[src/rtl/fifo_arb_pkg.sv]
// Shared types and helpers for the fifo_sram write-port arbiter.
package fifo_arb_pkg;

  typedef enum logic {
    IDLE  = 1'b0,
    BURST = 1'b1
  } arb_state_e;

  localparam int unsigned MAX_REQ = 32;

  // One-hot decode of a requester index; callers cast down to their own width.
  function automatic logic [MAX_REQ-1:0] onehot(input int unsigned idx);
    logic [MAX_REQ-1:0] v;
    v = '0;
    for (int unsigned i = 0; i < MAX_REQ; i++) begin
      v[i] = (idx == i);
    end
    return v;
  endfunction

endpackage

[src/rtl/fifo_wr_arbiter_rr_pick.sv]
// Round-robin pick: first set request strictly above last_owner, wrapping to the lowest set request.
module rr_pick #(
  parameter  int unsigned N_REQ = 4,
  localparam int unsigned IDX_W = (N_REQ > 1) ? $clog2(N_REQ) : 1
) (
  input  logic [N_REQ-1:0] req,
  input  logic [IDX_W-1:0] last_owner,
  output logic             vld,
  output logic [IDX_W-1:0] idx
);

  logic [N_REQ-1:0] masked;
  logic             found;

  always_comb begin
    masked = '0;
    found  = 1'b0;
    idx    = '0;
    vld    = |req;

    for (int unsigned i = 0; i < N_REQ; i++) begin
      masked[i] = req[i] && (IDX_W'(i) > last_owner);
    end

    // Masked search first; unmasked search supplies the wrap-around.
    for (int unsigned i = 0; i < N_REQ; i++) begin
      if (!found && masked[i]) begin
        idx   = IDX_W'(i);
        found = 1'b1;
      end
    end
    for (int unsigned i = 0; i < N_REQ; i++) begin
      if (!found && req[i]) begin
        idx   = IDX_W'(i);
        found = 1'b1;
      end
    end
  end

endmodule

[src/rtl/fifo_wr_arbiter.sv]
// Round-robin burst arbiter sharing the fifo_sram write port among N_REQ producers.
module fifo_wr_arbiter
  import fifo_arb_pkg::*;
#(
  parameter int unsigned N_REQ     = 4,
  parameter int unsigned WIDTH     = 8,
  parameter int unsigned MAX_BURST = 4
) (
  input  logic                   clk,
  input  logic                   rst,
  input  logic [N_REQ-1:0]       req_vld,
  input  logic [N_REQ-1:0]       req_last,
  input  logic [N_REQ*WIDTH-1:0] req_data,
  output logic [N_REQ-1:0]       req_rdy,
  output logic [N_REQ-1:0]       gnt,
  output logic [WIDTH-1:0]       wr_data,
  output logic                   wr_en,
  input  logic                   wr_full
);

  localparam int unsigned IDX_W = (N_REQ > 1) ? $clog2(N_REQ) : 1;
  localparam int unsigned CNT_W = (MAX_BURST > 1) ? $clog2(MAX_BURST) : 1;

  localparam logic [CNT_W-1:0] LAST_BEAT = CNT_W'(MAX_BURST - 1);
  localparam logic [IDX_W-1:0] LAST_IDX  = IDX_W'(N_REQ - 1);

  arb_state_e       state_q,      state_d;
  logic [IDX_W-1:0] owner_q,      owner_d;
  logic [IDX_W-1:0] last_owner_q, last_owner_d;
  logic [CNT_W-1:0] beat_cnt_q,   beat_cnt_d;

  logic             pick_vld;
  logic [IDX_W-1:0] pick_idx;

  logic             own_vld;
  logic             own_last;
  logic [WIDTH-1:0] own_data;
  logic             xfer;

  rr_pick #(
    .N_REQ (N_REQ)
  ) u_rr_pick (
    .req        (req_vld),
    .last_owner (last_owner_q),
    .vld        (pick_vld),
    .idx        (pick_idx)
  );

  always_ff @(posedge clk) begin
    if (rst) begin
      state_q      <= IDLE;
      owner_q      <= '0;
      last_owner_q <= LAST_IDX;
      beat_cnt_q   <= '0;
    end else begin
      state_q      <= state_d;
      owner_q      <= owner_d;
      last_owner_q <= last_owner_d;
      beat_cnt_q   <= beat_cnt_d;
    end
  end

  // Current owner's request lanes.
  always_comb begin
    own_vld  = 1'b0;
    own_last = 1'b0;
    own_data = '0;
    for (int unsigned i = 0; i < N_REQ; i++) begin
      if (owner_q == IDX_W'(i)) begin
        own_vld  = req_vld[i];
        own_last = req_last[i];
        own_data = req_data[i*WIDTH +: WIDTH];
      end
    end
  end

  always_comb begin
    state_d      = state_q;
    owner_d      = owner_q;
    last_owner_d = last_owner_q;
    beat_cnt_d   = beat_cnt_q;
    gnt          = '0;
    req_rdy      = '0;
    wr_en        = 1'b0;
    wr_data      = '0;
    xfer         = 1'b0;

    case (state_q)
      IDLE: begin
        if (pick_vld) begin
          state_d    = BURST;
          owner_d    = pick_idx;
          beat_cnt_d = '0;
        end
      end

      BURST: begin
        gnt     = N_REQ'(onehot(32'(owner_q)));
        req_rdy = wr_full ? '0 : gnt;
        xfer    = own_vld && !wr_full;
        wr_en   = xfer;
        if (xfer) begin
          wr_data = own_data;
        end

        // Withdrawal, last beat or burst cap all hand priority onward.
        if (!own_vld) begin
          state_d      = IDLE;
          last_owner_d = owner_q;
        end else if (xfer) begin
          if (own_last || (beat_cnt_q == LAST_BEAT)) begin
            state_d      = IDLE;
            last_owner_d = owner_q;
            beat_cnt_d   = '0;
          end else begin
            beat_cnt_d = beat_cnt_q + 1'b1;
          end
        end
      end

      default: state_d = IDLE;
    endcase
  end

endmodule

[config.mk]
export PLATFORM = ihp-sg13g2
export DESIGN_NAME = fifo_wr_arbiter
export DESIGN_NICKNAME = d
export VERILOG_FILES = /design/src/rtl/fifo_arb_pkg.sv /design/src/rtl/fifo_wr_arbiter_rr_pick.sv /design/src/rtl/fifo_wr_arbiter.sv
export SDC_FILE = /design/constraint.sdc
export NUM_CORES = 1
export LEC_CHECK = 0
export ABC_AREA = 1
export BUFFER_PORTS_ARGS = -buffer_cell sg13g2_buf_2
export CORE_AREA = 18 18 81 84
export CTS_CLUSTER_DIAMETER = 60
export DETAILED_ROUTE_END_ITERATION = 8
export DIE_AREA = 0 0 99 102
export PLACE_DENSITY = 0.65
export SETUP_SLACK_MARGIN = 0.02
export SYNTH_ARGS = -nofsm -noshare
export SYNTH_HDL_FRONTEND = slang
export SYNTH_SLANG_ARGS = --single-unit
[constraint.sdc]
create_clock -name clk -period 2.4 [get_ports clk]
set_input_delay 0.36 -clock clk [delete_from_list [all_inputs] [get_ports clk]]
set_output_delay 0.36 -clock clk [all_outputs]
set_load 0.01 [all_outputs]
Yosys cells after proc, flatten, opt, wreduce, memory -nomap -nowiden
Index checks and enable logic that the tools add are counted.
{"block": "classes", "addsub": 1, "magnitude_cmp": 3, "eq_ne": 9, "muxes": 44, "bitwise_logic": 1, "n_reduce_logical": 23}
{"op": "two-way mux 8 bit", "n": 6}
{"op": "two-way mux 2 bit", "n": 13}
{"op": "two-way mux 1 bit", "n": 20}
{"op": "two-way mux 4 bit", "n": 3}
{"op": "logical AND 1 bit", "n": 10}
{"op": "!= test 2 x 1 -> 1 bit, second input constant", "n": 4}
{"op": "zero test 1 bit", "n": 7}
{"op": "equality test 2 bit, second input constant", "n": 3}
{"op": "AND reduction 3 bit", "n": 2}
{"op": "> comparator 2 bit, first input constant", "n": 2}
{"op": "case mux 2 bit (2 select lines)", "n": 1}
{"op": "OR reduction 4 bit", "n": 1}
{"op": "adder 2 x 1 -> 2 bit, second input constant", "n": 1}
{"op": "equality test 2 x 1 -> 1 bit, second input constant", "n": 1}
{"op": "> comparator 1 x 2 -> 1 bit, first input constant", "n": 1}
{"op": "zero test 2 bit", "n": 1}
{"op": "!= test 2 bit, second input constant", "n": 1}
{"op": "case mux 1 bit (2 select lines)", "n": 1}
{"op": "AND reduction 2 bit", "n": 1}
{"op": "logical OR 1 bit", "n": 1}
{"op": "inverter 1 bit", "n": 1}
{"block": "totals", "reg_bits": 7, "in_bits": 43, "out_inout_bits": 17, "wordCells": 85}

Depth between registers and ports, before layout
Gate-level depths: netlist of run 1.
{"block": "depth", "ltp_word": 21, "ltp_mapped": 11, "ltp_nobuf": 10}

Modules after synthesis
From an unflattened synthesis of run 1, not the netlist that was laid out.
{"block": "hier_totals", "hier_cells": 127, "area_unflattened_um2": 1443.7}
{"mod": "fifo_wr_arbiter", "n_inst": 1, "cells_per_inst": 108, "area_each_um2": 1262.2, "seq_area_each_um2": 342.9}
{"mod": "rr_pick", "n_inst": 1, "cells_per_inst": 19, "area_each_um2": 181.4, "seq_area_each_um2": 0.0}

Worst setup path before layout of run 1
Ideal clock, no wire load.
{"block": "synth_timing", "path_kind": "in2out", "startpoint": "in req_vld[2]", "endpoint": "out wr_data[0]", "t_arrival_ns": 0.797, "t_required_ns": 2.040, "path_slack_ns": 1.243, "cell_stages": 6, "n_path_buf": 0, "path_cell_list": "inv_1 -> nor2_1 -> nor2_2 -> nand2_2 -> nand2_2 -> a21oi_1"}
{"block": "synth_via", "elab_chain_cells": 5}
{"item": "start, declared", "line_no": "fifo_wr_arbiter.sv:11", "text": "input logic [N_REQ-1:0] req_vld,"}
{"item": "two-way mux 1 bit (2 in series)", "line_no": "fifo_wr_arbiter.sv:69", "text": "if (owner_q == IDX_W'(i)) begin"}
{"item": "logical AND 1 bit", "line_no": "fifo_wr_arbiter.sv:100", "text": "xfer = own_vld && !wr_full;"}
{"item": "two-way mux 8 bit", "line_no": "fifo_wr_arbiter.sv:102", "text": "if (xfer) begin"}
{"item": "two-way mux 8 bit", "line_no": "fifo_wr_arbiter.sv:88", "text": "case (state_q)"}
{"item": "end, declared", "line_no": "fifo_wr_arbiter.sv:16", "text": "output logic [WIDTH-1:0] wr_data,"}
Every way passes these cells.

Worst setup path after layout of run 1
{"block": "layout_timing", "startpoint": "reg owner_q[1]", "endpoint": "out wr_data[5]"}
{"block": "layout_via", "elab_chain_cells": 8, "elab_cells_between_ends": 15, "cone_classes": "3 x eq/ne; 10 x mux; 2 x reduce/logical"}
{"item": "start, declared", "line_no": "fifo_wr_arbiter.sv:28", "text": "logic [IDX_W-1:0] owner_q, owner_d;"}
{"item": "start signal, assigned", "line_no": "fifo_wr_arbiter.sv:57", "text": "owner_q <= owner_d;"}
{"item": "zero test 2 bit", "line_no": "fifo_wr_arbiter.sv:69"}
{"item": "two-way mux 1 bit (4 in series)", "line_no": "fifo_wr_arbiter.sv:69"}
{"item": "logical AND 1 bit", "line_no": "fifo_wr_arbiter.sv:100"}
{"item": "two-way mux 8 bit *", "line_no": "fifo_wr_arbiter.sv:102"}
{"item": "two-way mux 8 bit *", "line_no": "fifo_wr_arbiter.sv:88"}
Mark *: on every way between the ends. The rest lies on a longest branch, timed or not.

==> results of run 1 <==
[layer usage]
layer | vias to the layer above | global-route usage [%]
Metal1 | 560 | -
Metal2 | 458 | 13.1
Metal3 | 15 | 9.62
Metal4 | 0 | 0
Metal5 | - | 0
[worst max path at each step]
stage / startpoint / endpoint / slack [ps] / cells after the start
after floorplan: req_vld[2] / wr_data[0] / 1240 / 6
after global routing: owner_q[1] / wr_data[6] / 570 / 9
after CTS: owner_q[1] / wr_data[5] / 710 / 9
final: owner_q[1] / wr_data[5] / 720 / 9
after detailed placement: owner_q[1] / wr_data[5] / 880 / 9
after global placement: owner_q[1] / wr_data[4] / 950 / 9
[state kept, by name, summed over array words and instances, names as in the netlist]
register      count
beat_cnt_q        2
owner_q           2
last_owner_q      2
state_q           1
[power groups by stage]
stage	Clock (W)	Combinational, W	Sequential (W)
finish	0.0000516	0.000165	0.000186
global route	0.0000592	0.000185	0.000188
CTS	0.0000527	0.000164	0.000186
detailed placement	0	0.000164	0.000188
global placement	0	0.000162	0.000188
floorplan	0	0.000108	0.000186
[cell usage after synthesis, drive strengths merged]
cell    count
a21oi      15
a22oi      16
and3        1
buf         1
dfrbpq      7
inv        15
nand2      23
nand3       6
nor2       24
nor2b       3
nor3        4
o21ai       6
tiehi       1
[critical path, stage by stage, from the launching register on]
cell and delay [ps]:
dfrbpq_1 200, buf_1 170, nand2_1 180, nor2_1 110, nor2_2 60, nand2_2 30, nand2_2 60, buf_1 160
a21oi_1 100, buf_2 110
[cell type report]
class,count,area share [%]
clock buffer,3,1.38
tie,7,2.57
multi-input combinational,98,45.0
sequential,7,17.4
inverter,15,4.41
clock inverter,1,0.276
timing repair buffer,64,29.0
[logic make-up (layout without fill, tap and decap cells)]
family	Yosys count	in the layout	synth area share [%]
other	1	7	0.529
AOI/OAI and AO/OA	37	37	27.0
buffers and inverters	16	83	9.66
and+or+nand+nor	61	61	37.8
DFF	7	7	25.0
[cells in the final DEF, fill, tap and decap left out, drive strengths merged]
| cell type | netlist | layout |
|---|---|---|
| a21oi | 15 | 15 |
| a22oi | 16 | 16 |
| and3 | 1 | 1 |
| buf | 1 | 67 |
| dfrbpq | 7 | 7 |
| inv | 15 | 16 |
| nand2 | 23 | 23 |
| nand3 | 6 | 6 |
| nor2 | 24 | 24 |
| nor2b | 3 | 3 |
| nor3 | 4 | 4 |
| o21ai | 6 | 6 |
| tiehi | 1 | 7 |
[through the flow]
step,utilization [%],std cells
floorplan,-,128
global placement,48.4,191
detailed placement,48.4,191
CTS,49.2,195
global route,49.2,195
finish,49.2,195
==> summary.txt, run 1 <==
Detailed routing
  – Number of violations reported at the end of detailed-routing iteration 0: 63
  – Detailed-routed wire length on Metal3: 2180 um
  – Metal2 wire length: 2020 um
  – Antenna Nets Post-Route: 0
  – Detailed-routing iteration count for the pre-antenna-repair pass: 4
  – Average wire length per cell after detail routing: 21.8 um
  – Metal4 wire len: 57 um
  – Count of unresolved DRC violations after routing: 0
  – Total Wirelength: ~4300 um
  – Top sig layer: Metal4
  – Via count of the routed design: 1,033
  – Via-per-instance ratio: 5.30

Global route
  – Grt total ovfl: 0
  – Pin count of the biggest net entering global routing: 9
  – Global router's overall resource usage: 5.60%
  – First-pass GRT wire length: 6390 um
  – Via count of the first global-routing pass: 1,014
  – Initial antenna violation count: 0

Pwr
  – Seq pwr share: 46.3%
  – Total leakage power: 133 nW
  – Internal power component: 0.000267 W
  – Share of power burned in combinational logic: 40.9%
  – Total power: 0.000402 W
  – Clock power frac: 12.8%
  – Total power divided by cell area: 204 nW/um^2
  – Switching share of total power: 33.5%
  – Maximum vdd ir drop: approximately 1.6 mV
  – Sw Pwr: 0.000135 W

Floorplanning
  – Starting density of the core: 34.2%
  – Die Area: roughly 10,000 sq um
  – Top-level port count: 60
  – Taps Inserted: 0
  – Site Rows: 17
  – Chip Height: 102 um
  – Core Region: 4010 sq um
  – Die outline width: 99 um

Timing
  – Unrepaired setup endpoints after global routing: no
  – Period Utilization, post-route: roughly 70%
  – Max-fanout violation count: 0
  – Highest clock rate: 596 MHz
  – Pin slew with the least headroom to its limit: 172 ps
  – Post-route worst hold slack: 310 ps
  – Worst setup margin: 722 ps
  – Final setup viols: 0
  – Number of failing hold endpoints at the final stage: 0
  – Total Neg Setup Slack: 0 ps
  – Final critical-path required period: around 1700 ps
  – Largest clock skew in the final design: 3.24 ps
  – Slew Viols, Final: 0
  – Worst slew margin relative to its limit: between 90% and 100%

Worst hold path
  – Capture endpoint of the worst hold path: beat_cnt_q[0]
  – Hold Crit Class: reg -> reg
  – Critical hold path startpoint: beat_cnt_q[0]
  – Worst hold path cell count: 2

Clocking
  – Count of instances resized after the clock tree is built: 0
  – TritonCTS clock tree: done
  – Post-CTS Hold Fix Bufs: 0
  – Insertion delay to the later sink of the worst-skew pair: 150 ps
  – Maximum level of the CTS H-tree: 1
  – Clk sinks: 7
  – Cell chosen for the clock root: buf_2
  – Buffers inserted during post-CTS setup optimization: 0
  – Clock-pin transition on the worst setup and hold timing paths: 40 ps
  – Inserted Clock Buffers: 3
  – Maximum buffer depth of the clock tree: 2

Setup path
  – Critical path startpoint category: register
  – Critical path fanouts, max: 8
  – Launch point of the worst reg-to-reg path: owner_q[1]
  – Cell count of the worst reg-to-reg path: 10
  – Arrival time reported for the critical path endpoint: 1320 ps
  – Crit Reg-Reg Endpoint: beat_cnt_q[0]
  – Data required time at the worst endpoint: 2040 ps
  – Slack of the worst reg-to-reg path: 1150 ps
  – Element type at the critical path end: output pin
  – Worst Setup Path Type: reg -> out

Cells and area
  – Area of the multi-input gates: 889 sq um
  – Storage cell area: 343 sq um
  – Fillers: ~270
  – Area of all placed cells without fillers: about 2000 sq um
  – Net count of the finished layout: 239
  – ANT cells: 0
  – Layout overhead on the synthesized area: 43.9%
  – Fraction of layout cells with a size suffix above 1: 40.5%

Logic synthesis
  – Top area cells in the synthesized netlist: dfrbpq_1 25%, a22oi_1 13%, nor2_1 9.5%, a21oi_1 9.3%, nand2_1 8.5%
  – Per-instance average area after synthesis: 11.2 sq um
  – Cell count after synthesis: 122
  – Yosys reg bits: 7
  – YS warnings: 1
  – Sequential cell area fraction in the yosys report: 25.0%
  – Dominant cell type by area after synthesis: dfrbpq_1
  – Cell area after technology mapping: 1370 sq um
  – Area fraction of the dominant cell type after synthesis: 25.0%
  – Distinct cell type count of the synthesized netlist: 17

Status
  – Run status: completed

Placed design
  – RePlAce Congestion: 0.458
  – Area of placed instances: between 1500 and 2000 sq um
  – Worst Setup Slack post-DPL: 880 ps
  – HPWL after DPL: 3850 um
  – Port Buf Inserts: 59

Flow run
  – Max Cap Violations: 0
No activity file was read; power rests on OpenSTA's default activity.
==> inputs of run 2 (changes only) <==
PLACE_DENSITY = 0.68   (was 0.65)
clock period = 1.4 ns   (was 2.4 ns; I/O delays follow)
==> summary.txt, run 2 (same netlist as run 1, synthesis figures left out) <==
Pwr
  – Share of power burned in combinational logic: 41.4% (was 40.9%)
  – Seq pwr share: 45.8% (was 46.3%)
  – Total power: 0.000708 W (was 0.000402 W)
  – Internal power component: 0.000467 W (was 0.000267 W)
  – Maximum vdd ir drop: 3.75 mV (was 1.58 mV)
  – Switching share of total power: 34.1% (was 33.5%)
  – Total power divided by cell area: 350 nW/um^2 (was 204 nW/um^2)
  – Clock power frac: 12.8% (about the same)
  – Total leakage power: 134 nW (was 133 nW)
  – Sw Pwr: 0.000242 W (was 0.000135 W)

Clocking
  – Maximum buffer depth of the clock tree: 2 (unchanged)
  – Clk sinks: 7 (unchanged)
  – Inserted Clock Buffers: 3 (unchanged)
  – TritonCTS clock tree: done (unchanged)
  – Maximum level of the CTS H-tree: 1 (unchanged)
  – Insertion delay to the later sink of the worst-skew pair: 150 ps (about the same)
  – Clock-pin transition on the worst setup and hold timing paths: 50 ps (was 40 ps)
  – Post-CTS Hold Fix Bufs: 0 (unchanged)
  – Cell chosen for the clock root: buf_2 (unchanged)

Placed design
  – Area of placed instances: 1940 sq um (unchanged)
  – Cell total after placement: 191 (unchanged)
  – Port Buf Inserts: 59 (unchanged)
  – RePlAce Congestion: 0.469 (was 0.458)
  – HPWL after DPL: 3890 um (was 3850 um)

Cells and area
  – Layout overhead on the synthesized area: 47.6% (was 43.9%)
  – Core Util, Final: 50.5% (was 49.2%)
  – Fillers: 254 (was 271)
  – Fraction of layout cells with a size suffix above 1: 40.8% (was 40.5%)
  – Layout Cells excl Fill: 201 (was 195)
  – Most common library cell in the layout ignoring fill and taps: buf_2 (unchanged)
  – ANT cells: 0 (unchanged)
  – Net count of the finished layout: 245 (was 239)
  – Top library cells by usage in the layout, fill and taps aside: 62 x buf_2, 18 x nor2_1, 16 x a22oi_1 (was 62 x buf_2, 18 x nor2_1, 16 x nand2_1, 16 x a22oi_1, 14 x a21oi_1)
  – Regs by FF count: beat_cnt_q x2, last_owner_q x2, owner_q x2 (unchanged)
  – Area of all placed cells without fillers: 2020 sq um (was 1970 sq um)

Flow run
  – Max Cap Violations: 0 (unchanged)

Timing
  – Final critical-path required period: roughly 1300 ps
  – Period Utilization, post-route: 91.0%
  – Largest clock skew in the final design: 1.66 ps (was 3.24 ps)
  – Highest clock rate: 785 MHz
  – Pin slew with the least headroom to its limit: 176 ps (was 172 ps)
  – Unrepaired setup endpoints after global routing: no (unchanged)
  – Number of failing hold endpoints at the final stage: 0 (unchanged)
  – Final setup viols: 0 (unchanged)
  – Max-fanout violation count: 0 (unchanged)
  – Total Neg Setup Slack: 0 ps (unchanged)
  – Worst slew margin relative to its limit: 93.0% (was 93.1%)
  – Slew Viols, Final: 0 (unchanged)

Detailed routing
  – Count of unresolved DRC violations after routing: 0 (unchanged)
  – Number of violations reported at the end of detailed-routing iteration 0: 95 (was 63)
  – Detailed-routed wire length on Metal3: 2200 um (was 2180 um)
  – Metal2 wire length: 2200 um (was 2020 um)
  – Detailed-routing iteration count for the pre-antenna-repair pass: 4 (unchanged)
  – Metal4 wire len: 112 um (was 57 um)
  – Top sig layer: Metal4 (unchanged)
  – Total Wirelength: 4510 um (was 4260 um)
  – Average wire length per cell after detail routing: 22.4 um (was 21.8 um)
  – Antenna Nets Post-Route: 0 (unchanged)
  – Via count of the routed design: 1,084 (was 1,033)
  – Via-per-instance ratio: 5.39 (was 5.30)

Floorplanning
  – Die outline width: 99 um (unchanged)
  – Core Region: 4010 sq um (unchanged)
  – Die Area: 10,100 sq um (unchanged)
  – Site Rows: 17 (unchanged)
  – Starting density of the core: 34.2% (unchanged)
  – Top-level port count: 60 (unchanged)
  – Taps Inserted: 0 (unchanged)
  – Chip Height: 102 um (unchanged)

Status
  – Run status: completed (unchanged)

Setup path
  – Worst Setup Path Type: reg -> out (unchanged)
  – Timing startpoint of the critical path: owner_q[0] (was owner_q[1])
  – Element type at the critical path end: output pin (unchanged)
  – Critical path startpoint category: register (unchanged)
  – Data required time at the worst endpoint: 1190 ps (was 2040 ps)
  – Critical path fanouts, max: 7 (was 8)
  – Launch point of the worst reg-to-reg path: state_q (was owner_q[1])
  – Arrival time reported for the critical path endpoint: 1060 ps (was 1320 ps)

Global route
  – Via count of the first global-routing pass: 992 (was 1,014)
  – Grt total ovfl: 0 (unchanged)
  – Global router's overall resource usage: 5.72% (was 5.60%)
  – First-pass GRT wire length: 6360 um (was 6390 um)
  – Pin count of the biggest net entering global routing: 9 (unchanged)
  – Initial antenna violation count: 0 (unchanged)

Worst hold path
  – Critical hold path startpoint: rst (was beat_cnt_q[0])
  – Hold Crit Class: in -> reg (was reg -> reg)
==> run 2: cell count changes in the layout (fill, tap and decap cells not counted) <==
cell,previous run,this run
nand2_1,16,15
buf_1,5,11
dfrbpq_1,7,5
nand2_2,7,8
dfrbpq_2,0,2
==> run 2: power by group through the flow <==
| stage | Combinational [W] | Clock, W | Sequential [W] |
|---|---|---|---|
| after floorplan | 0.000185 | 0 | 0.000319 |
| after global placement | 0.000276 | 0 | 0.000324 |
| after detailed placement | 0.000281 | 0 | 0.000325 |
| after CTS | 0.000283 | 0.0000945 | 0.000323 |
| after global routing | 0.000328 | 0.000106 | 0.000326 |
| final | 0.000293 | 0.0000909 | 0.000324 |
==> run 2: final timing paths <==
| check | to | slack, ps | cells after the start |
|---|---|---|---|
| worst min register to register | beat_cnt_q[0] | 300 | 2 |
| worst max register to register | beat_cnt_q[0] | 370 | 6 |
| worst min-delay path | owner_q[1] | 200 | 2 |
| worst max-delay path | wr_data[3] | 130 | 9 |
==> run 2: metal layers <==
metal	vias to the layer above	track usage, %
Metal3	27	9.25
Metal1	574	-
Metal2	483	14.1
Metal5	-	0
Metal4	0	0
==> run 2: layout make-up <==
cell class	count	area, sq um	area share, %
inverter	15	87.1	4.30
clock inverter	1	5.44	0.269
timing repair buffer	70	615	30.4
clock buffer	3	27.2	1.34
sequential	7	347	17.1
multi-input combinational	98	893	44.1
tie	7	50.8	2.51
==> run 2: repair_timing <==
action	4_1_cts	5_1_grt
setup buffers	0	6
gates resized for setup	2	1
setup endpoints to repair	3	3
==> run 2: per-stage QoR <==
stage	setup slack [ps]	hold slack, ps
after floorplan	394	263
after global placement	210	298
after detailed placement	128	288
after CTS	36.1	193
after global routing	21.9	192
final	126	199
==> run 2: critical path, cell delays in order (launching register included) <==
cell	delay, ps
dfrbpq_2	230
inv_2	60
nand2_2	90
nor2_1	90
nor2_2	50
nand2_2	30
nand2_2	70
buf_1	110
a21oi_1	80
buf_2	100
==> inputs of run 3 (changes only) <==
CAP_MARGIN = 20   (was unset)
RECOVER_POWER = 50   (was unset)
==> summary.txt, run 3 (same netlist as run 1, synthesis figures left out) <==
Status
  – Run status: completed (unchanged)

Global route
  – Global routing usage on Metal4: 0% (unchanged)
  – Via count of the first global-routing pass: 992 (unchanged)
  – Busiest grt layer: Metal2 (unchanged)
  – Global-route Metal3 utilization: 9.25% (unchanged)
  – First-pass GRT wire length: 6360 um (unchanged)
  – Global router's overall resource usage: 5.72% (unchanged)
  – Grt total ovfl: 0 (unchanged)
  – Metal2 Use GR: 14.1% (unchanged)
  – Pin count of the biggest net entering global routing: 9 (unchanged)
  – Initial antenna violation count: 0 (unchanged)

Worst hold path
  – Hold Crit Class: in -> reg (unchanged)
  – Worst hold path cell count: 2 (unchanged)

Floorplanning
  – Taps Inserted: 0 (unchanged)
  – Starting density of the core: 34.2% (unchanged)
  – Die Area: 10,100 sq um (unchanged)
  – Site Rows: 17 (unchanged)
  – Core Region: 4010 sq um (unchanged)
  – Top-level port count: 60 (unchanged)
  – Chip Height: 102 um (unchanged)
  – Die outline width: 99 um (unchanged)

Clocking
  – TritonCTS clock tree: done (unchanged)
  – Maximum level of the CTS H-tree: 1 (unchanged)
  – Maximum buffer depth of the clock tree: 2 (unchanged)
  – Inserted Clock Buffers: 3 (unchanged)
  – Post-CTS Hold Fix Bufs: 0 (unchanged)
  – Insertion delay to the later sink of the worst-skew pair: 150 ps (about the same)
  – Cell chosen for the clock root: buf_2 (unchanged)
  – Clock-pin transition on the worst setup and hold timing paths: 50 ps (about the same)
  – Clk sinks: 7 (unchanged)

Setup path
  – Crit. path cell count: 9 (unchanged)
  – CP top delay family: simple AND/OR/NAND/NOR gates (unchanged)
  – Dominant cell type by count on the critical path: nand2_2 (unchanged)
  – Number of buffer and inverter instances along the worst setup path: 3 (unchanged)
  – Slowest cell on the critical path: dfrbpq_2 (unchanged)
  – Worst Setup Path Type: reg -> out (unchanged)
  – Cell chain of the critical path: inv_2, nand2_2, nor2_1, nor2_2, nand2_2, nand2_2, buf_1, a21oi_1, buf_2 (unchanged)
  – Arrival time reported for the critical path endpoint: 1060 ps (about the same)
  – Largest stage delay on the critical path: 230 ps (about the same)
  – Critical path startpoint category: register (unchanged)
  – Critical path fanouts, max: 7 (unchanged)
  – Data required time at the worst endpoint: 1190 ps (about the same)
  – Element type at the critical path end: output pin (unchanged)
  – Cell count of the worst reg-to-reg path: 6 (unchanged)

Detailed routing
  – Count of unresolved DRC violations after routing: 0 (unchanged)
  – Number of violations reported at the end of detailed-routing iteration 0: 92 (was 95)
  – Total Wirelength: 4480 um (was 4510 um)
  – Via count of the routed design: 1,097 (was 1,084)
  – Metal4 wire len: 209 um (was 112 um)
  – Antenna Nets Post-Route: 0 (unchanged)
  – Average wire length per cell after detail routing: 22.3 um (was 22.4 um)
  – Detailed-routing iteration count for the pre-antenna-repair pass: 4 (unchanged)
  – Detailed-routed wire length on Metal3: 2210 um (was 2200 um)
  – Via-per-instance ratio: 5.46 (was 5.39)
  – Metal2 wire length: 2070 um (was 2200 um)

Cells and area
  – Fraction of layout cells with a size suffix above 1: 38.3% (was 40.8%)
  – Area of the multi-input gates: 885 sq um (was 893 sq um)
  – Fillers: 257 (was 254)
  – Top library cells by usage in the layout, fill and taps aside: 59 x buf_2, 19 x nor2_1, 16 x nand2_1, 16 x a22oi_1 (was 62 x buf_2, 18 x nor2_1, 16 x a22oi_1)
  – Storage cell area: 347 sq um (unchanged)
  – Regs by FF count: beat_cnt_q x2, last_owner_q x2, owner_q x2 (unchanged)
  – Layout overhead on the synthesized area: 46.7% (was 47.6%)
  – Net count of the finished layout: 245 (unchanged)
  – ANT cells: 0 (unchanged)
  – Most common library cell in the layout ignoring fill and taps: buf_2 (unchanged)

Pwr
  – Sw Pwr: 0.000238 W (was 0.000242 W)
  – Clock power frac: 12.8% (about the same)
  – Internal power component: 0.000464 W (was 0.000467 W)
  – Seq pwr share: 46.1% (was 45.8%)
  – Total leakage power: 134 nW (about the same)
  – Switching share of total power: 33.9% (was 34.1%)
  – Share of power burned in combinational logic: 41.1% (was 41.4%)
  – Total power divided by cell area: 349 nW/um^2 (was 350 nW/um^2)
  – Maximum vdd ir drop: 3.74 mV (was 3.75 mV)

Timing
  – Slew Viols, Final: 0 (unchanged)
  – Highest clock rate: 785 MHz (about the same)
  – Worst setup margin: 127 ps (was 126 ps)
  – Max-fanout violation count: 0 (unchanged)
  – Final critical-path required period: 1270 ps (about the same)
  – Unrepaired setup endpoints after global routing: no (unchanged)
  – Pin slew with the least headroom to its limit: 167 ps (was 176 ps)
  – Final setup viols: 0 (unchanged)
  – Worst slew margin relative to its limit: 93.3% (was 93.0%)
  – Total Neg Setup Slack: 0 ps (unchanged)
  – Number of failing hold endpoints at the final stage: 0 (unchanged)
  – Period Utilization, post-route: 91.0% (about the same)
  – Largest clock skew in the final design: 2.45 ps (was 1.66 ps)

Placed design
  – HPWL after DPL: 3890 um (unchanged)
  – Worst Setup Slack post-DPL: 128 ps (unchanged)
  – RePlAce Congestion: 0.469 (unchanged)
  – Port Buf Inserts: 59 (unchanged)

Flow run
  – Max Cap Violations: 0 (unchanged)
[run 3: changes by cell type in the layout (fill, tap and decap cells not counted)]
cell	previous run	this run
buf_1	11	14
buf_2	62	59
nand2_1	15	16
nand2_2	8	7
nor2_1	18	19
nor2_2	6	5
[run 3: worst reg2reg max path: stages (launching register included)]
cell,delay [ps]
dfrbpq_1,220
inv_1,120
nor2_1,150
inv_1,140
nor2_1,120
a21oi_1,80
nor3_1,70
[run 3: layer usage]
| layer | vias up | part of all wire [%] |
|---|---|---|
| Metal5 | - | 0 |
| Metal4 | 0 | 4.7 |
| Metal3 | 41 | 49 |
| Metal2 | 483 | 46 |
| Metal1 | 573 | - |
[run 3: metrics by stage]
step                std cells  hold WS [ps]  instance area (sq um)  total power, W  util, %
global placement          191           298                   1940        0.000600     48.4
global route              201           192                   2010        0.000755     50.2
floorplan                 128           263                   1420        0.000504        -
detailed placement        191           288                   1940        0.000606     48.4
CTS                       195           193                   1980        0.000700     49.4
finish                    201           200                   2010        0.000702     50.2
[run 3: path summary, 6_finish.rpt]
check	from	to	slack, ps
worst min register to register	beat_cnt_q[0]	beat_cnt_q[0]	300
worst max-delay path	owner_q[0]	wr_data[3]	130
worst min-delay path	rst	owner_q[1]	200
worst max register to register	state_q	beat_cnt_q[0]	360
[run 3: what timing repair did]
action	in CTS	in global routing
cloned	0	0
endpoints found under the setup margin	3	3
endpoints found under the hold margin	0	0
setup buffers	0	6
resized for setup	2	1
[run 3: power groups by stage]
stage	logic [W]	clock network (W)	registers (W)
2_1_floorplan	0.000185	0	0.000319
3_3_place_gp	0.000276	0	0.000324
3_5_place_dp	0.000281	0	0.000325
4_1_cts	0.000283	0.0000945	0.000323
5_1_grt	0.000324	0.000106	0.000325
6_report	0.000288	0.0000901	0.000324
[run 3: layout make-up]
class	instances	share of cell area, %
clock buffer	3	1.35
clock inverter	1	0.271
inverter	15	4.33
multi-input combinational	98	44.0
sequential	7	17.2
tie	7	2.52
timing repair buffer	70	30.3
